This design was run with a modified .lib file in place of the original IHP SG13G2 PDK's. Gate delays, capacitances and power were changed (see the excerpt below), so these are not the results of the original IHP SG13G2. The PDK's .lef, .gds and wire RC files are unchanged.

$ cat src/rtl/fc1_sched.sv
// fc1_sched -- issue sequencer for the FC1 multiply-accumulate datapath.
//
// Walks species (s) x output neuron (j) x input element (i), innermost i.
// Each issued beat reads one input sample and one weight. One cycle later
// the accumulator strobes follow, and two cycles later the finished neuron
// is written to the output RAM.
//
// Ports:
//   clk        rising-edge clock
//   rst_n      synchronous active-low reset, aborts any pass in flight
//   start      begin a full layer pass (only honoured while idle)
//   stall      freeze issue; beats already issued keep moving
//   w_en       data RAM / weight ROM read enable
//   data_addr  s*IN_NUM + i of the issued beat
//   w_addr     j*IN_NUM + i of the issued beat
//   bias_en    bias read enable, on the issue of i==0
//   bias_addr  j of the issued beat
//   acc_clr    first MAC beat of a neuron (load instead of add)
//   acc_en     MAC beat valid
//   acc_last   final MAC beat of a neuron
//   out_we     output RAM write enable
//   out_addr   s*OUT_NUM + j of the neuron being written (held between writes)
//   busy       pass in progress
//   done       one-cycle pulse after the final output write
module fc1_sched #(
    parameter int SPECIES = 42,
    parameter int IN_NUM  = 480,
    parameter int OUT_NUM = 64,
    parameter int DA_W    = 15,
    parameter int WA_W    = 15,
    parameter int OA_W    = 12
) (
    input  logic            clk,
    input  logic            rst_n,
    input  logic            start,
    input  logic            stall,
    output logic            w_en,
    output logic [DA_W-1:0] data_addr,
    output logic [WA_W-1:0] w_addr,
    output logic            bias_en,
    output logic [5:0]      bias_addr,
    output logic            acc_clr,
    output logic            acc_en,
    output logic            acc_last,
    output logic            out_we,
    output logic [OA_W-1:0] out_addr,
    output logic            busy,
    output logic            done
);

    localparam int IW = $clog2(IN_NUM + 1);
    localparam int JW = $clog2(OUT_NUM + 1);
    localparam int SW = $clog2(SPECIES + 1);

    typedef enum logic [1:0] {IDLE, RUN, DRAIN, DONE} state_t;

    state_t          state;
    state_t          state_d;
    logic [IW-1:0]   i_cnt;
    logic [JW-1:0]   j_cnt;
    logic [SW-1:0]   s_cnt;
    logic [DA_W-1:0] d_base;
    logic [DA_W-1:0] d_ptr;
    logic [WA_W-1:0] w_ptr;
    logic [OA_W-1:0] o_ptr;
    logic            drain_cnt;
    logic            issue;
    logic            i_last;
    logic            j_last;
    logic            s_last;
    logic            iss_last;
    logic [OA_W-1:0] iss_oaddr;
    logic [OA_W-1:0] last_oaddr;

    assign i_last = (i_cnt == IW'(IN_NUM - 1));
    assign j_last = (j_cnt == JW'(OUT_NUM - 1));
    assign s_last = (s_cnt == SW'(SPECIES - 1));

    // State register.
    always_ff @(posedge clk) begin
        if (!rst_n) begin
            state <= IDLE;
        end else begin
            state <= state_d;
        end
    end

    // Next-state logic. A beat issues on every unstalled RUN cycle; the beat
    // with all three counters at their last value moves us into DRAIN.
    always_comb begin
        state_d = state;
        issue   = 1'b0;
        case (state)
            IDLE: begin
                if (start) begin
                    state_d = RUN;
                end
            end
            RUN: begin
                if (!stall) begin
                    issue = 1'b1;
                    if (i_last && j_last && s_last) begin
                        state_d = DRAIN;
                    end
                end
            end
            DRAIN: begin
                if (drain_cnt) begin
                    state_d = DONE;
                end
            end
            DONE: begin
                state_d = IDLE;
            end
            default: begin
                state_d = IDLE;
            end
        endcase
    end

    // Two DRAIN cycles let the last beat reach the output write.
    always_ff @(posedge clk) begin
        if (!rst_n) begin
            drain_cnt <= 1'b0;
        end else begin
            drain_cnt <= (state == DRAIN) ? ~drain_cnt : 1'b0;
        end
    end

    // Loop counters and address pointers. Products are never formed: the
    // data pointer restarts from the per-species base on each new neuron,
    // the weight pointer just counts through all neurons of one species,
    // and the output index counts finished neurons. Everything wraps to 0
    // after the final beat so the next pass starts clean.
    always_ff @(posedge clk) begin
        if (!rst_n) begin
            i_cnt  <= '0;
            j_cnt  <= '0;
            s_cnt  <= '0;
            d_base <= '0;
            d_ptr  <= '0;
            w_ptr  <= '0;
            o_ptr  <= '0;
        end else if (issue) begin
            if (!i_last) begin
                i_cnt <= i_cnt + 1'b1;
                d_ptr <= d_ptr + 1'b1;
                w_ptr <= w_ptr + 1'b1;
            end else begin
                i_cnt <= '0;
                if (!j_last) begin
                    j_cnt <= j_cnt + 1'b1;
                    w_ptr <= w_ptr + 1'b1;
                    d_ptr <= d_base;
                    o_ptr <= o_ptr + 1'b1;
                end else begin
                    j_cnt <= '0;
                    w_ptr <= '0;
                    if (!s_last) begin
                        s_cnt  <= s_cnt + 1'b1;
                        d_base <= d_base + DA_W'(IN_NUM);
                        d_ptr  <= d_base + DA_W'(IN_NUM);
                        o_ptr  <= o_ptr + 1'b1;
                    end else begin
                        s_cnt  <= '0;
                        d_base <= '0;
                        d_ptr  <= '0;
                        o_ptr  <= '0;
                    end
                end
            end
        end
    end

    // Registered outputs. The issue stage latches the addresses, the next
    // stage raises the accumulator strobes, and the stage after that writes
    // the neuron result. The neuron's output index travels alongside so a
    // write and the next neuron's clear can overlap.
    always_ff @(posedge clk) begin
        if (!rst_n) begin
            w_en       <= 1'b0;
            data_addr  <= '0;
            w_addr     <= '0;
            bias_en    <= 1'b0;
            bias_addr  <= '0;
            acc_clr    <= 1'b0;
            acc_en     <= 1'b0;
            acc_last   <= 1'b0;
            out_we     <= 1'b0;
            out_addr   <= '0;
            busy       <= 1'b0;
            done       <= 1'b0;
            iss_last   <= 1'b0;
            iss_oaddr  <= '0;
            last_oaddr <= '0;
        end else begin
            w_en    <= issue;
            bias_en <= issue && (i_cnt == '0);
            if (issue) begin
                data_addr <= d_ptr;
                w_addr    <= w_ptr;
                bias_addr <= 6'(j_cnt);
                iss_last  <= i_last;
                iss_oaddr <= o_ptr;
            end
            acc_en     <= w_en;
            acc_clr    <= bias_en;
            acc_last   <= w_en && iss_last;
            last_oaddr <= iss_oaddr;
            out_we     <= acc_last;
            if (acc_last) begin
                out_addr <= last_oaddr;
            end
            busy <= (state == RUN) || (state == DRAIN);
            done <= (state == DONE);
        end
    end

endmodule
$ cat config.mk
export PLATFORM = ihp-sg13g2
export DESIGN_NAME = fc1_sched
export DESIGN_NICKNAME = d
export VERILOG_FILES = /design/src/rtl/fc1_sched.sv
export SDC_FILE = /design/constraint.sdc
export NUM_CORES = 1
export LEC_CHECK = 0
export BUFFER_PORTS_ARGS = -buffer_cell sg13g2_buf_2
export CORE_UTILIZATION = 46
export DETAILED_ROUTE_END_ITERATION = 10
export LIB_FILES = /design/modified/sg13g2_stdcell_typ_1p20V_25C.lib
export PLACE_DENSITY = 0.7
export SKIP_CTS_REPAIR_TIMING = 1
export SYNTH_ARGS = -nofsm -noshare
export SYNTH_HDL_FRONTEND = slang
export SYNTH_SLANG_ARGS = --single-unit
$ cat constraint.sdc
create_clock -name clk -period 1.9 [get_ports clk]
set_clock_uncertainty 0.2 [all_clocks]
set_input_delay 0.095 -clock clk [delete_from_list [all_inputs] [get_ports clk]]
set_output_delay 0.095 -clock clk [all_outputs]
set_load 0.05 [all_outputs]
$ cat ihp-sg13g2_excerpts/config.mk
# Some lines of ihp-sg13g2/config.mk
# A value set with ?= is a default, which the design's own settings replace.
export DONT_USE_CELLS += \
sg13g2_lgcp_1 \
sg13g2_sighold \
sg13g2_slgcp_1 \
sg13g2_dfrbp_2
export CORE_MARGIN ?= 17.5
export PLACE_DENSITY ?= 0.65
export MIN_ROUTING_LAYER    ?= Metal2
export MAX_ROUTING_LAYER    ?= Metal5
$ cat ihp-sg13g2_excerpts/tech.lef
# Some lines of ihp-sg13g2/lef/sg13g2_tech.lef
LAYER Metal2
  TYPE ROUTING ;
  DIRECTION VERTICAL ;
  PITCH 0.48 ;
  WIDTH 0.20 ;
END Metal2
LAYER Metal3
  TYPE ROUTING ;
  DIRECTION HORIZONTAL ;
  PITCH 0.42 ;
  WIDTH 0.20 ;
END Metal3
LAYER Metal4
  TYPE ROUTING ;
  DIRECTION VERTICAL ;
  PITCH 0.48 ;
  WIDTH 0.20 ;
END Metal4
LAYER Metal5
  TYPE ROUTING ;
  DIRECTION HORIZONTAL ;
  PITCH 0.42 ;
  WIDTH 0.20 ;
END Metal5
# Some lines of ihp-sg13g2/lef/sg13g2_stdcell.lef
SITE CoreSite
  CLASS CORE ;
  SIZE 0.48 BY 3.78 ;
END CoreSite
$ cat ihp-sg13g2_excerpts/setRC.tcl
# Some lines of ihp-sg13g2/setRC.tcl
# kohm/um and pF/um, for estimates until the routed wires are extracted.
set_layer_rc -layer Metal2 -resistance 2.53519E-03 -capacitance 1.69121E-04
set_layer_rc -layer Metal3 -resistance 1.54329E-03 -capacitance 1.82832E-04
set_layer_rc -layer Metal4 -resistance 6.31424E-04 -capacitance 1.66454E-04
set_layer_rc -layer Metal5 -resistance 6.84051E-04 -capacitance 8.57431E-05
set_wire_rc -signal -resistance 2.07259E-03 -capacitance 1.73072E-04
set_wire_rc -clock -resistance 2.48603E-03 -capacitance 1.44812E-04
$ cat ihp-sg13g2_excerpts/modified/cells.lib
/* modified .lib: these are not the original PDK's values */
/* An excerpt, not the whole library; the values are the modified ones that the flow read. It holds,
   for a selection of cell families, the type with the most instances after synthesis of run 1. It
   also covers part of the worst setup path after synthesis of run 1. Some of that path's arcs have
   their delay table, with only the index points near the path's slews and loads. Where several
   tables fit an arc's edges, the slowest sets its delay; tables that set no delay on this path are
   left out. Further tables are examples, with their first few index points only. Other cells,
   attributes and tables are omitted. */
/* /design/modified/sg13g2_stdcell_typ_1p20V_25C.lib (modified) */
library (sg13g2_stdcell_typ_1p20V_25C) {
  delay_model : table_lookup;
  capacitive_load_unit (1,pf);
  leakage_power_unit : "1pW";
  time_unit : "1ns";
  voltage_unit : "1V";
  nom_voltage : 1.2;
  power_lut_template (POWER_7x7ds1) {
    variable_1 : input_transition_time;
    variable_2 : total_output_net_capacitance;
  }
  lu_table_template (TIMING_DELAY_7x7ds1) {
    variable_1 : input_net_transition;
    variable_2 : total_output_net_capacitance;
  }
  power_lut_template (passive_POWER_7x1ds1) {
    variable_1 : input_transition_time;
  }
  cell (sg13g2_a21oi_1) {
    area : 9.072;
    cell_leakage_power : 69.831;
    pin (Y) {
      direction : "output";
      function : "!((A1*A2)+B1)";
      internal_power () {
        related_pin : "B1";
        rise_power (POWER_7x7ds1) {
          index_1 ("0.0186, 0.0966, 0.174");
          index_2 ("0.001, 0.0234");
          values ( \
            "0.00200635, 0.00240666", \
            "0.00195317, 0.00218401", \
            "0.00209094, 0.00211552" \
          );
        }
      }
    }
    pin (A1) {
      direction : "input";
      capacitance : 0.00364684;
    }
    pin (A2) {
      direction : "input";
      capacitance : 0.00368988;
    }
    pin (B1) {
      direction : "input";
      capacitance : 0.00348273;
    }
  }
  cell (sg13g2_a22oi_1) {
    area : 10.8486;
    pin (Y) {
      direction : "output";
      function : "!((A1*A2)+(B1*B2))";
      timing () {
        related_pin : "B1";
        timing_sense : negative_unate;
        timing_type : combinational;
        when : "(A1 * !A2)";
        cell_rise (TIMING_DELAY_7x7ds1) {
          index_1 ("0.0186, 0.0966");
          index_2 ("0.001, 0.0234");
          values ( \
            "0.0490305, 0.162785", \
            "0.0753305, 0.193695" \
          );
        }
      }
    }
    pin (A1) {
      direction : "input";
      capacitance : 0.00375537;
    }
    pin (A2) {
      direction : "input";
      capacitance : 0.00374578;
    }
    pin (B1) {
      direction : "input";
      capacitance : 0.00367582;
    }
    pin (B2) {
      direction : "input";
      capacitance : 0.00364862;
    }
  }
  cell (sg13g2_and2_1) {
    area : 9.072;
    cell_leakage_power : 71.5572;
    pin (X) {
      direction : "output";
      function : "(A*B)";
      timing () {
        related_pin : "A";
        timing_sense : positive_unate;
        timing_type : combinational;
        cell_rise (TIMING_DELAY_7x7ds1) {
          index_1 ("0.0186, 0.0966, 0.174");
          index_2 ("0.001, 0.0234, 0.039");
          values ( \
            "0.0742532, 0.151292, 0.200239", \
            "0.110306, 0.188434, 0.237297", \
            "0.133964, 0.213018, 0.262134" \
          );
        }
      }
    }
    pin (A) {
      direction : "input";
      capacitance : 0.00256799;
    }
    pin (B) {
      direction : "input";
      capacitance : 0.00256148;
    }
  }
  cell (sg13g2_buf_1) {
    area : 7.2576;
    cell_leakage_power : 77.2219;
    pin (X) {
      direction : "output";
      function : "A";
      timing () {
        related_pin : "A";
        timing_sense : positive_unate;
        timing_type : combinational;
        cell_fall (TIMING_DELAY_7x7ds1) {
          index_1 ("0.0186, 0.0966, 0.174");
          index_2 ("0.0234, 0.039");
          values ( \
            "0.117601, 0.155624", \
            "0.154928, 0.193023", \
            "0.178176, 0.216389" \
          );
        }
      }
    }
    pin (A) {
      direction : "input";
      capacitance : 0.00301031;
    }
  }
  cell (sg13g2_buf_2) {
    area : 9.072;
    pin (X) {
      direction : "output";
      function : "A";
      timing () {
        related_pin : "A";
        timing_sense : positive_unate;
        timing_type : combinational;
        cell_fall (TIMING_DELAY_7x7ds1) {
          index_1 ("0.0186, 0.0966");
          index_2 ("0.001, 0.0468, 0.078");
          values ( \
            "0.066542, 0.133599, 0.1719", \
            "0.106088, 0.174562, 0.212955" \
          );
        }
      }
    }
    pin (A) {
      direction : "input";
      capacitance : 0.00348362;
    }
  }
  cell (sg13g2_dfrbpq_1) {
    area : 48.9888;
    cell_leakage_power : 408.413;
    pin (Q) {
      direction : "output";
      function : "IQ";
      timing () {
        related_pin : "CLK";
        timing_sense : non_unate;
        timing_type : rising_edge;
        cell_rise (TIMING_DELAY_7x7ds1) {
          index_1 ("0.0186, 0.0966");
          index_2 ("0.001, 0.0234, 0.039");
          values ( \
            "0.121923, 0.172814, 0.2066", \
            "0.151229, 0.202568, 0.236445" \
          );
        }
      }
    }
    pin (CLK) {
      direction : "input";
      capacitance : 0.00276968;
      internal_power () {
        rise_power (passive_POWER_7x1ds1) {
          index_1 ("0.0186, 0.0966");
          values ( \
            "0.00972118, 0.00938124" \
          );
        }
      }
    }
    pin (D) {
      direction : "input";
      capacitance : 0.00141962;
    }
    pin (RESET_B) {
      direction : "input";
      capacitance : 0.00508666;
    }
    ff (IQ,IQN) {
      clear : "RESET_B'";
      clocked_on : "CLK";
      next_state : "D";
    }
  }
  cell (sg13g2_inv_1) {
    area : 5.4432;
    cell_leakage_power : 44.1022;
    pin (Y) {
      direction : "output";
      function : "!(A)";
      timing () {
        related_pin : "A";
        timing_sense : negative_unate;
        timing_type : combinational;
        cell_rise (TIMING_DELAY_7x7ds1) {
          index_1 ("0.0186, 0.0966, 0.174");
          index_2 ("0.001, 0.0234, 0.039");
          values ( \
            "0.0185082, 0.0764072, 0.115323", \
            "0.0358501, 0.114641, 0.155108", \
            "0.0445134, 0.144927, 0.190113" \
          );
        }
      }
    }
    pin (A) {
      direction : "input";
      capacitance : 0.00335492;
    }
  }
  cell (sg13g2_mux2_1) {
    area : 18.144;
    cell_leakage_power : 135.486;
    pin (X) {
      direction : "output";
      function : "(!S*A0)+(S*A1)";
      timing () {
        related_pin : "A0";
        timing_sense : positive_unate;
        timing_type : combinational;
        cell_rise (TIMING_DELAY_7x7ds1) {
          index_1 ("0.0186, 0.0966, 0.174");
          index_2 ("0.001, 0.0234, 0.039");
          values ( \
            "0.0777625, 0.147273, 0.190965", \
            "0.112718, 0.182556, 0.226343", \
            "0.136505, 0.207222, 0.25115" \
          );
        }
      }
    }
    pin (A0) {
      direction : "input";
      capacitance : 0.00347569;
    }
    pin (A1) {
      direction : "input";
      capacitance : 0.00360576;
    }
    pin (S) {
      direction : "input";
      capacitance : 0.00631289;
    }
  }
  cell (sg13g2_nand2_1) {
    area : 7.2576;
    cell_leakage_power : 67.4338;
    pin (Y) {
      direction : "output";
      function : "!(A*B)";
      internal_power () {
        related_pin : "B";
        rise_power (POWER_7x7ds1) {
          index_1 ("0.0186, 0.0966, 0.174");
          index_2 ("0.001, 0.0234");
          values ( \
            "0.00180306, 0.00193944", \
            "0.00166205, 0.00181361", \
            "0.00176959, 0.00175661" \
          );
        }
      }
    }
    pin (A) {
      direction : "input";
      capacitance : 0.00337654;
    }
    pin (B) {
      direction : "input";
      capacitance : 0.0034844;
    }
  }
  cell (sg13g2_nand4_1) {
    area : 10.8864;
    pin (Y) {
      direction : "output";
      function : "!(A*B*C*D)";
      timing () {
        related_pin : "B";
        timing_sense : negative_unate;
        timing_type : combinational;
        cell_fall (TIMING_DELAY_7x7ds1) {
          index_1 ("0.0186, 0.0966");
          index_2 ("0.001, 0.0234");
          values ( \
            "0.0555541, 0.194374", \
            "0.0757415, 0.219356" \
          );
        }
      }
    }
    pin (A) {
      direction : "input";
      capacitance : 0.00335911;
    }
    pin (B) {
      direction : "input";
      capacitance : 0.0035221;
    }
    pin (C) {
      direction : "input";
      capacitance : 0.00354401;
    }
    pin (D) {
      direction : "input";
      capacitance : 0.00350923;
    }
  }
  cell (sg13g2_nor2_1) {
    area : 7.2576;
    cell_leakage_power : 33.9986;
    pin (Y) {
      direction : "output";
      function : "!(A+B)";
      timing () {
        related_pin : "A";
        timing_sense : negative_unate;
        timing_type : combinational;
        cell_rise (TIMING_DELAY_7x7ds1) {
          index_1 ("0.0186, 0.0966, 0.174");
          index_2 ("0.001, 0.0234");
          values ( \
            "0.0327194, 0.134875", \
            "0.0511763, 0.159151", \
            "0.061205, 0.180333" \
          );
        }
      }
    }
    pin (A) {
      direction : "input";
      capacitance : 0.00377044;
    }
    pin (B) {
      direction : "input";
      capacitance : 0.00361963;
    }
  }
  cell (sg13g2_o21ai_1) {
    area : 9.072;
    cell_leakage_power : 68.3856;
    pin (Y) {
      direction : "output";
      function : "!((A1+A2)*B1)";
      timing () {
        related_pin : "A1";
        timing_sense : negative_unate;
        timing_type : combinational;
        cell_rise (TIMING_DELAY_7x7ds1) {
          index_1 ("0.0186, 0.0966, 0.174");
          index_2 ("0.001, 0.0234");
          values ( \
            "0.0808782, 0.270589", \
            "0.115371, 0.309799", \
            "0.1378, 0.343356" \
          );
        }
      }
    }
    pin (A1) {
      direction : "input";
      capacitance : 0.00465274;
    }
    pin (A2) {
      direction : "input";
      capacitance : 0.00461003;
    }
    pin (B1) {
      direction : "input";
      capacitance : 0.00442929;
    }
  }
  cell (sg13g2_or3_1) {
    area : 12.7008;
    cell_leakage_power : 56.0846;
    pin (X) {
      direction : "output";
      function : "(A+B+C)";
    }
    pin (A) {
      direction : "input";
      capacitance : 0.00298336;
    }
    pin (B) {
      direction : "input";
      capacitance : 0.00290677;
    }
    pin (C) {
      direction : "input";
      capacitance : 0.00276354;
    }
  }
  cell (sg13g2_or4_1) {
    area : 14.5152;
    pin (X) {
      direction : "output";
      function : "(A+B+C+D)";
      timing () {
        related_pin : "B";
        timing_sense : positive_unate;
        timing_type : combinational;
        cell_fall (TIMING_DELAY_7x7ds1) {
          index_1 ("0.0966, 0.174");
          index_2 ("0.001, 0.0234, 0.039");
          values ( \
            "0.239029, 0.339182, 0.386813", \
            "0.261806, 0.362661, 0.410561" \
          );
        }
      }
    }
    pin (A) {
      direction : "input";
      capacitance : 0.00297603;
    }
    pin (B) {
      direction : "input";
      capacitance : 0.00287172;
    }
    pin (C) {
      direction : "input";
      capacitance : 0.00283405;
    }
    pin (D) {
      direction : "input";
      capacitance : 0.00273963;
    }
  }
  cell (sg13g2_tiehi) {
    area : 7.2576;
    cell_leakage_power : 44.7109;
    pin (L_HI) {
      direction : "output";
      function : "1";
    }
  }
  cell (sg13g2_xnor2_1) {
    area : 14.5152;
    cell_leakage_power : 87.6452;
    pin (Y) {
      direction : "output";
      function : "!(A^B)";
      timing () {
        related_pin : "A";
        timing_sense : non_unate;
        timing_type : combinational;
        cell_rise (TIMING_DELAY_7x7ds1) {
          index_1 ("0.0186, 0.0966, 0.174");
          index_2 ("0.001, 0.0234, 0.039");
          values ( \
            "0.0500444, 0.171502, 0.254239", \
            "0.0753828, 0.201096, 0.284169", \
            "0.0911234, 0.226658, 0.310448" \
          );
        }
      }
    }
    pin (A) {
      direction : "input";
      capacitance : 0.00713967;
    }
    pin (B) {
      direction : "input";
      capacitance : 0.00646215;
    }
  }
}
The following results are with the modified .lib, not the original.
# Cells and area after synthesis of run 1, for the excerpt's cell types
# synth_cells_by_type
lib_cell,n,total_area_um2
dfrbpq_1,163,7985.2
nand2_1,119,863.7
a21oi_1,85,771.1
nor2_1,49,355.6
buf_1,48,348.4
inv_1,41,223.2
o21ai_1,34,308.4
nand4_1,23,250.4
and2_1,23,208.7
xnor2_1,22,319.3
a22oi_1,21,227.8
buf_2,6,54.4
or3_1,5,63.5
or4_1,4,58.1
mux2_1,2,36.3
tiehi,1,7.3
other types (16),152,1680.1
all cells,798,13761.4

# Cell delays on the worst setup path before layout of run 1
# OpenSTA, ideal clock, no wires.
# synth_path_start
path_kind,reg-to-reg
launch_clock_arrival_ns,0.0000
# synth_arcs
lib_cell,pins,edge_in_out,input_slew_ns,fanout,output_load_pF,cell_delay_ns,t_out_ns
dfrbpq_1,CLK to Q,rise to rise,0.0000,6,0.0248,0.1687,0.1687
nand4_1,B to Y,rise to fall,0.0847,3,0.0128,0.1476,0.3163
or4_1,D to X,fall to fall,0.1378,1,0.0034,0.2171,0.5334
buf_2,A to X,fall to fall,0.0510,9,0.0323,0.1293,0.6627
buf_1,A to X,fall to fall,0.0671,10,0.0365,0.1728,0.8355
or4_1,B to X,fall to fall,0.1299,1,0.0035,0.2601,1.0956
a22oi_1,B1 to Y,fall to rise,0.0508,1,0.0014,0.0620,1.1576
# synth_capture
t_arrival_ns,1.1576
t_required_ns,1.6024
path_slack_ns,0.4448

The following results are with the modified .lib, not the original.
==> key figures, run 1 <==
Status
  • Status: finished, violations left
  • Failing checks: hold timing, fanout limit

Min path
  • Hold WC Path Type: flop to flop
  • Hold Startpoint: drain_cnt

STA
  • Final Cycle Share: 0.891
  • Pins over their fanout limit: 1
  • Max Freq: 591 MHz
  • Slew @ Worst Pin: 0.402 ns
  • Final Hold Viols: 1
  • Hold WS: -0.00260 ns
  • Relative slew slack: 0.840
  • Clock period minus worst slack: 1.69 ns
  • Total Neg Setup Slack: 0 ns
  • RSZ-0062 raised after global routing: no
  • Pins over their slew limit: 0
  • Final setup violation count: 0

Placement
  • Port-buffer cells: 59
  • Post-DP HPWL: 17400 um
  • GPL Wtd Cong: 0.463
  • Cells after DPL: 1035
  • Placed inst area: 15600 um^2

Cells and area
  • Area growth syn-to-layout: 24.9%
  • Fill cells: 1570
  • Fin cells: 1090
  • Share of cells above drive strength 1: 0.113
  • Fin nets: 1093
  • Ant diodes: 0
  • Final Util: 0.587
  • Final Cell Area: 17200 um^2

GRT
  • Global Route Usage Sum: 0.0734
  • Remaining Overflow, GRT: 0
  • Largest net degree at the start of global routing: 17
  • First-pass GRT wire length: 37600 um
  • Vias in the first global route: 6096
  • Initial antenna violation count: 0

Detailed routing
  • Drt initial violations: 223
  • Via/cell ratio: 5.41
  • WL final: 23200 um
  • Residual DRC: 0
  • DRT Pass-1 Iters: 4
  • Vias after detailed routing: 5899
  • Avg WL per Cell: 21.3 um
  • Final ANT Viol Nets: 0

Die
  • Die width: 208 um
  • Tap cells: 0
  • Die Y: 208 um
  • Rows: 45
  • Die area: 43200 um^2
  • IO Pins: 60
  • Initial core utilization: 0.470
  • Core Region: 29300 um^2

Flow run
  • Max-cap viol count: 0

Setup path
  • CP max-delay cell: nor4_2
  • Required time of the critical path: 2.06 ns
  • Critical path launch point: i_cnt[2]
  • Crit path kind: flop to flop
  • Crit-path cells: nand4_1, nor4_2, buf_1, buf_1, nand4_1, o21ai_1, a21oi_1
  • Worst r2r src: i_cnt[2]
  • Slowest Stage Delay on Critical Path: 0.29 ns
  • CP arrival: 1.85 ns
  • Max Fanout on Critical Path: 7
  • CP Launch Type: flop
  • Kind of end point of the critical path: flop

CTS
  • Reg clk slew, reported paths: 0.03 ns
  • Longest Clk Path Bufs: 3
  • Root Buffer: buf_8
  • CTS tree: built
  • # H-tree levels: 5
  • CTS sink count: 163
  • Total CTS buffers: 49
  • Clock Latency Late Sink: 0.46 ns

Yosys
  • Simple-gate area share of the yosys netlist: 0.214
  • Post-synth cell types: 32
  • Yosys Warn Count: 1
  • Seq/Total Area, Yosys: 0.580
  • Mapped cell area: 13800 um^2
  • Mapped Cells: 798
  • Largest family of logic cells by synthesized area: simple AND/OR/NAND/NOR gates
  • Xor-xnor portion of the synthesized cell area: 0.0443
  • Mux cell area share after synthesis: 0.00264
  • Compound-Gate Fraction of Synth Area: 0.111
  • Yosys reg bits: 163
  • Synthesized area per cell: 17.2 um^2

Power
  • Peak VDD IR: 17.3 mV
  • Leakage: 638 nW
  • Power density cells: 461 nW/um^2
-- through the flow --
step / setup slack (ns) / total power (W)
after floorplan: 0.445 / 0.00431
after global placement: 0.258 / 0.00436
after detailed placement: 0.206 / 0.00436
after CTS: 0.220 / 0.00798
after global routing: 0.106 / 0.00818
final: 0.208 / 0.00793
-- worst max-delay path, delay by kind of cell, from the launching register on --
family / cells / cell delay, ns
AND/OR/NAND/NOR: 3 / 0.63
AO/OA/AOI/OAI: 2 / 0.22
flip-flops: 1 / 0.20
buffers and inverters: 2 / 0.35
-- logic make-up after synthesis --
| group | after synthesis |
|---|---|
| muxes | 2 |
| xor gates and xnor gates | 42 |
| AOI/OAI and AO/OA | 157 |
| other | 1 |
| DFF | 163 |
| and+or+nand+nor | 337 |
| buffers and inverters | 96 |
-- registers in the layout, summed over array words and instances, names as in the netlist, 12 cells and up --
signal and cells:
d_ptr 15, d_base 15, iss_oaddr 12, o_ptr 12
data_addr 15, out_addr 12, last_oaddr 12, w_ptr 15
w_addr 15
-- Yosys cell counts, drive strengths merged --
library cell | number | share of area
dfrbpq | 163 | 0.58
nand2 | 121 | 0.064
a21oi | 85 | 0.056
buf | 55 | 0.030
nor2 | 49 | 0.026
inv | 41 | 0.016
nand3 | 40 | 0.026
o21ai | 34 | 0.022
and2 | 23 | 0.015
nand4 | 23 | 0.018
xnor2 | 22 | 0.023
a22oi | 21 | 0.017
nor4 | 20 | 0.018
xor2 | 20 | 0.021
nand2b | 19 | 0.013
nor3 | 19 | 0.013
a21o | 11 | 0.010
and3 | 7 | 0.0065
a221oi | 6 | 0.0063
or3 | 5 | 0.0046
or4 | 4 | 0.0042
nor2b | 3 | 0.0020
mux2 | 2 | 0.0026
or2 | 2 | 0.0013
and4 | 1 | 0.0011
nand3b | 1 | 0.00092
tiehi | 1 | 0.00053
-- path summary, 6_finish.rpt --
path,slack (ns),cells past startpoint,endpoint
setup / recovery,0.21,7,o_ptr[3]
hold / removal,-0.003,1,drain_cnt
setup reg to reg,0.21,7,o_ptr[3]
hold reg to reg,-0.003,1,drain_cnt
-- final cells by class --
class,count,area (um^2),area share
tie cells,163,1180,0.0688
inverters,41,223,0.0130
flip-flops and latches,163,7990,0.464
repair buffers,133,1140,0.0666
multi-input cells,538,5130,0.298
clock buffers,52,1530,0.0888
-- per-layer routing --
metal / part of all wire / vias to the layer above / GRT usage / wire length [um]
Metal5: 0 / - / 0 / 0
Metal4: 0.013 / 0 / 0 / 305
Metal3: 0.45 / 60 / 0.122 / 10400
Metal2: 0.54 / 2572 / 0.177 / 12500
Metal1: - / 3267 / - / -
-- where the power goes --
part | internal (W) | switching [W]
registers | 0.00413 | 0.0000150
clock network | 0.00235 | 0.00125
logic | 0.0000415 | 0.000144
total | 0.00653 | 0.00140
-- cell usage in the layout, fill, tap and decap left out, types with 2 or more instances in the layout --
cell / count
dfrbpq_1: 163
tiehi: 163
nand2_1: 119
a21oi_1: 85
buf_2: 66
buf_1: 65
nor2_1: 49
inv_1: 41
nand3_1: 40
buf_8: 35
o21ai_1: 34
nand4_1: 23
and2_1: 23
xnor2_1: 22
a22oi_1: 21
xor2_1: 20
nand2b_1: 19
nor3_1: 18
nor4_1: 17
buf_16: 16
a21o_1: 11
and3_1: 7
a221oi_1: 6
or3_1: 5
or4_1: 4
nor2b_1: 3
nor4_2: 3
dlygate4sd3_1: 3
nand2_2: 2
mux2_1: 2
or2_1: 2
No activity file was read; power rests on OpenSTA's default activity.
==> run 2, diff against run 1 <==
--- a/config.mk
+++ b/config.mk
@@ -10,6 +10,7 @@
 export DETAILED_ROUTE_END_ITERATION = 10
 export LIB_FILES = /design/modified/sg13g2_stdcell_typ_1p20V_25C.lib
 export PLACE_DENSITY = 0.7
+export RECOVER_POWER = 100
 export SKIP_CTS_REPAIR_TIMING = 1
 export SYNTH_ARGS = -nofsm -noshare
 export SYNTH_HDL_FRONTEND = slang
The following results are with the modified .lib, not the original.
==> key figures, run 2 (synthesis gave the netlist of run 1 again) <==
Detailed routing
  • DRT Pass-1 Iters: 4
  • Vias after detailed routing: 5935
  • Metal4 routed WL: 393 um
  • Avg WL per Cell: 21.2 um
  • Final ANT Viol Nets: 0
  • Residual DRC: 0
  • Drt initial violations: 214
  • Metal3 WL: 10400 um
  • WL final: 23100 um
  • Wl on Metal2: 12400 um
  • Via/cell ratio: 5.44

STA
  • Max Freq: 583 MHz
  • Pins over their fanout limit: 1
  • Slew @ Worst Pin: 0.406 ns
  • Total Neg Setup Slack: 0 ns
  • Pins over their slew limit: 0
  • Final Hold Viols: 1
  • Relative slew slack: 0.838
  • RSZ-0062 raised after global routing: no
  • Final setup violation count: 0
  • Hold WS: -0.00259 ns
  • Final Cycle Share: 0.902
  • Clock period minus worst slack: 1.71 ns

Cells and area
  • Ant diodes: 0
  • Multi-input logic area: 5120 um^2
  • Fin nets: 1093
  • Area growth syn-to-layout: 23.8%
  • Commonest non-fill, non-tap cells in the layout: dfrbpq_1 (163), tiehi (163), buf_1 (129)
  • Share of cells above drive strength 1: 0.0532
  • Register Area: 7990 um^2
  • Fill cells: 1603

Status
  • Status: finished, violations left
  • Failing checks: hold timing, fanout limit

Power
  • Leakage: 638 nW
  • Power density cells: 465 nW/um^2
  • Peak VDD IR: 17.4 mV
  • Clk pwr share: 0.454
  • P_sw: 0.00140 W
  • Combinational power share: 0.023
  • Switching Share: 0.177
  • Flop pwr share: 0.523
  • P_int: 0.00652 W

Setup path
  • Crit-path cells: nand3_1, nor3_1, buf_1, a21oi_1, a21o_1, a21o_1
  • CP Launch Type: flop
  • Crit path kind: flop to flop
  • CP arrival: 1.88 ns
  • Kind of end point of the critical path: flop
  • CP max-delay cell: nor3_1
  • Max Fanout on Critical Path: 6
  • Required time of the critical path: 2.07 ns
  • CP bufs+invs: 1
  • Slowest Stage Delay on Critical Path: 0.35 ns
  • Crit path top cell by count: a21o_1
  • Largest delay contributor family on the critical path: simple AND/OR/NAND/NOR gates

GRT
  • Initial antenna violation count: 0
  • Global Route Usage Sum: 0.0734
  • Vias in the first global route: 6096
  • First-pass GRT wire length: 37600 um
  • Remaining Overflow, GRT: 0
  • Largest net degree at the start of global routing: 17

Die
  • Rows: 45
  • Initial core utilization: 0.470
  • Die Y: 208 um
  • Core Region: 29300 um^2
  • Tap cells: 0
  • IO Pins: 60
  • Die area: 43200 um^2
  • Die width: 208 um

CTS
  • Total CTS buffers: 49
  • CTS tree: built
  • Longest Clk Path Bufs: 3
  • CTS sink count: 163
  • # H-tree levels: 5
  • Reg clk slew, reported paths: 0.03 ns
  • Root Buffer: buf_8
  • Clock Latency Late Sink: 0.46 ns

Flow run
  • Max-cap viol count: 0

Min path
  • Hold WC Path Type: flop to flop

Placement
  • Post-DP HPWL: 17400 um
  • GPL Wtd Cong: 0.463
  • Port-buffer cells: 59
## run 2: cell types whose count changed in the layout (fill, tap and decap cells not counted)
cell / delta
buf_1: +64
buf_2: -62
buf_8: -2
nor3_1: +1
nor3_2: -1
## run 2: worst paths after layout
path	startpoint	endpoint	slack (ns)	cells after the start
setup / recovery	j_cnt[0]	w_ptr[12]	0.19	6
hold / removal	drain_cnt	drain_cnt	-0.003	1
setup reg to reg	j_cnt[0]	w_ptr[12]	0.19	6
hold reg to reg	drain_cnt	drain_cnt	-0.003	1
## run 2: layer usage
metal	share of wire	GRT usage	vias up
Metal5	0.000087	0	-
Metal1	-	-	3269
Metal3	0.45	0.122	94
Metal2	0.53	0.177	2570
Metal4	0.017	0	2
## run 2: layout make-up
cell class,instances,area share
Sequential cell,163,0.469
Multi-Input combinational cell,538,0.301
Clock buffer,52,0.0896
Tie cell,163,0.0694
Timing Repair Buffer,133,0.0587
Inverter,41,0.0131
## run 2: power groups by stage
stage          clock network [W]  registers, W  logic (W)
4_1_cts                  0.00365       0.00415   0.000178
3_5_place_dp                   0       0.00419   0.000177
3_3_place_gp                   0       0.00418   0.000175
2_1_floorplan                  0       0.00419   0.000119
6_report                 0.00360       0.00415   0.000179
5_1_grt                  0.00382       0.00415   0.000204
## run 2: metrics by stage
stage / worst slack (ns) / std cells / instance area (um^2) / util / total power, W
after floorplan: 0.445 / 960 / 14900 / - / 0.00431
after global placement: 0.258 / 1035 / 15600 / 0.533 / 0.00436
after detailed placement: 0.206 / 1035 / 15600 / 0.533 / 0.00436
after CTS: 0.220 / 1087 / 17100 / 0.585 / 0.00798
after global routing: 0.0574 / 1090 / 17000 / 0.581 / 0.00817
final: 0.186 / 1090 / 17000 / 0.581 / 0.00793
==> run 3, diff against run 2 <==
==> constraint.sdc (replaced) <==
create_clock -name clk -period 2 [get_ports clk]
set_clock_uncertainty 0.2 [all_clocks]
set_input_delay 0.1 -clock clk [delete_from_list [all_inputs] [get_ports clk]]
set_output_delay 0.1 -clock clk [all_outputs]
set_load 0.05 [all_outputs]
The following results are with the modified .lib, not the original.
==> key figures, run 3 (synthesis gave the netlist of run 1 again) <==
Setup path
  • Required time of the critical path: 2.16 ns
  • Largest delay contributor family on the critical path: simple AND/OR/NAND/NOR gates
  • R2R cell count: 7
  • Crit path top cell by count: buf_1
  • Worst r2r src: i_cnt[2]
  • CP max-delay cell: buf_1
  • Critical path launch point: i_cnt[2]
  • CP arrival: 1.99 ns
  • Crit path depth: 7
  • Kind of end point of the critical path: flop
  • Slowest Stage Delay on Critical Path: 0.26 ns
  • CP bufs+invs: 2
  • Crit-path cells: nand4_1, nor4_2, buf_1, buf_1, nand3_1, or3_1, a21oi_1
  • Max Fanout on Critical Path: 8
  • CP Launch Type: flop
  • Crit path kind: flop to flop

GRT
  • Remaining Overflow, GRT: 0
  • Global Route Usage Sum: 0.0751
  • GR Util Metal3: 0.126
  • Largest net degree at the start of global routing: 17
  • Busiest grt layer: Metal2
  • Initial antenna violation count: 0
  • Metal4 Use GR: 0.000820
  • GR Util Metal2: 0.178
  • Vias in the first global route: 6317
  • First-pass GRT wire length: 38300 um

Detailed routing
  • Via/cell ratio: 5.49
  • Final ANT Viol Nets: 0
  • Drt initial violations: 251
  • DRT Pass-1 Iters: 4
  • Avg WL per Cell: 21.5 um
  • Vias after detailed routing: 5978
  • Metal3 WL: 10500 um
  • Residual DRC: 0
  • Wl on Metal2: 12300 um
  • Metal4 routed WL: 526 um
  • WL final: 23400 um

Die
  • Die width: 208 um
  • IO Pins: 60
  • Tap cells: 0
  • Core Region: 29300 um^2
  • Rows: 45
  • Initial core utilization: 0.470
  • Die area: 43200 um^2
  • Die Y: 208 um

STA
  • Final Cycle Share: 0.914
  • Pins over their slew limit: 0
  • RSZ-0062 raised after global routing: no
  • Slew @ Worst Pin: 0.405 ns
  • Clock period minus worst slack: 1.83 ns
  • Max Freq: 547 MHz
  • Final setup violation count: 0
  • Hold WS: -0.00360 ns
  • Final Hold Viols: 1
  • Setup ws final: 0.171 ns
  • Pins over their fanout limit: 1
  • Relative slew slack: 0.839
  • Total Neg Setup Slack: 0 ns

CTS
  • CTS tree: built
  • # H-tree levels: 5
  • Root Buffer: buf_8
  • Clock Latency Late Sink: 0.46 ns
  • Reg clk slew, reported paths: 0.03 ns
  • Longest Clk Path Bufs: 3
  • CTS sink count: 163
  • Total CTS buffers: 49

Cells and area
  • Commonest non-fill, non-tap cells in the layout: dfrbpq_1 (163), tiehi (163), buf_1 (129)
  • Fin nets: 1092
  • Area growth syn-to-layout: 23.7%
  • Ant diodes: 0
  • Share of cells above drive strength 1: 0.0514
  • Final Util: 0.581

Power
  • Power density cells: 443 nW/um^2
  • Peak VDD IR: 15.4 mV
  • Leakage: 641 nW

Placement
  • GPL Wtd Cong: 0.464
  • Post-DP HPWL: 17600 um
  • Port-buffer cells: 59
  • Worst slack, placed: 0.200 ns

Status
  • Status: finished, violations left
  • Failing checks: hold timing, fanout limit

Min path
  • Hold Startpoint: drain_cnt
  • Hold WC Path Type: flop to flop
  • Worst Hold Path Cells: 1

Flow run
  • Max-cap viol count: 0
run 3: worst paths after layout:
| check | endpoint | slack (ns) |
|---|---|---|
| worst max register to register | o_ptr[11] | 0.17 |
| worst min-delay path | drain_cnt | -0.004 |
| worst min register to register | drain_cnt | -0.004 |
| worst max-delay path | o_ptr[11] | 0.17 |
run 3: power by group:
group / internal [W] / switching (W)
Sequential: 0.00393 / 0.0000146
Clock: 0.00223 / 0.00120
Combinational: 0.0000339 / 0.000136
Total: 0.00619 / 0.00135
run 3: layer usage:
| metal | part of all wire | up-vias |
|---|---|---|
| Metal5 | 0.0034 | - |
| Metal1 | - | 3275 |
| Metal3 | 0.45 | 99 |
| Metal4 | 0.022 | 4 |
| Metal2 | 0.53 | 2600 |
run 3: layout make-up:
type                            instances  area, um^2
Fill cell                            1571       12300
Sequential cell                       163        7990
Multi-Input combinational cell        538        5120
Clock buffer                           52        1530
Tie cell                              163        1180
Timing Repair Buffer                  132         991
Inverter                               41         223
run 3: per-stage QoR:
step / instance area, um^2 / hold slack, ns / power (W) / std cells
after CTS: 17100 / -0.336 / 0.00758 / 1086
after detailed placement: 15600 / -0.00722 / 0.00414 / 1034
after global placement: 15600 / -0.00852 / 0.00414 / 1034
after floorplan: 14900 / -0.0163 / 0.00409 / 960
final: 17000 / -0.00360 / 0.00755 / 1089
after global routing: 17000 / 0.0121 / 0.00777 / 1089
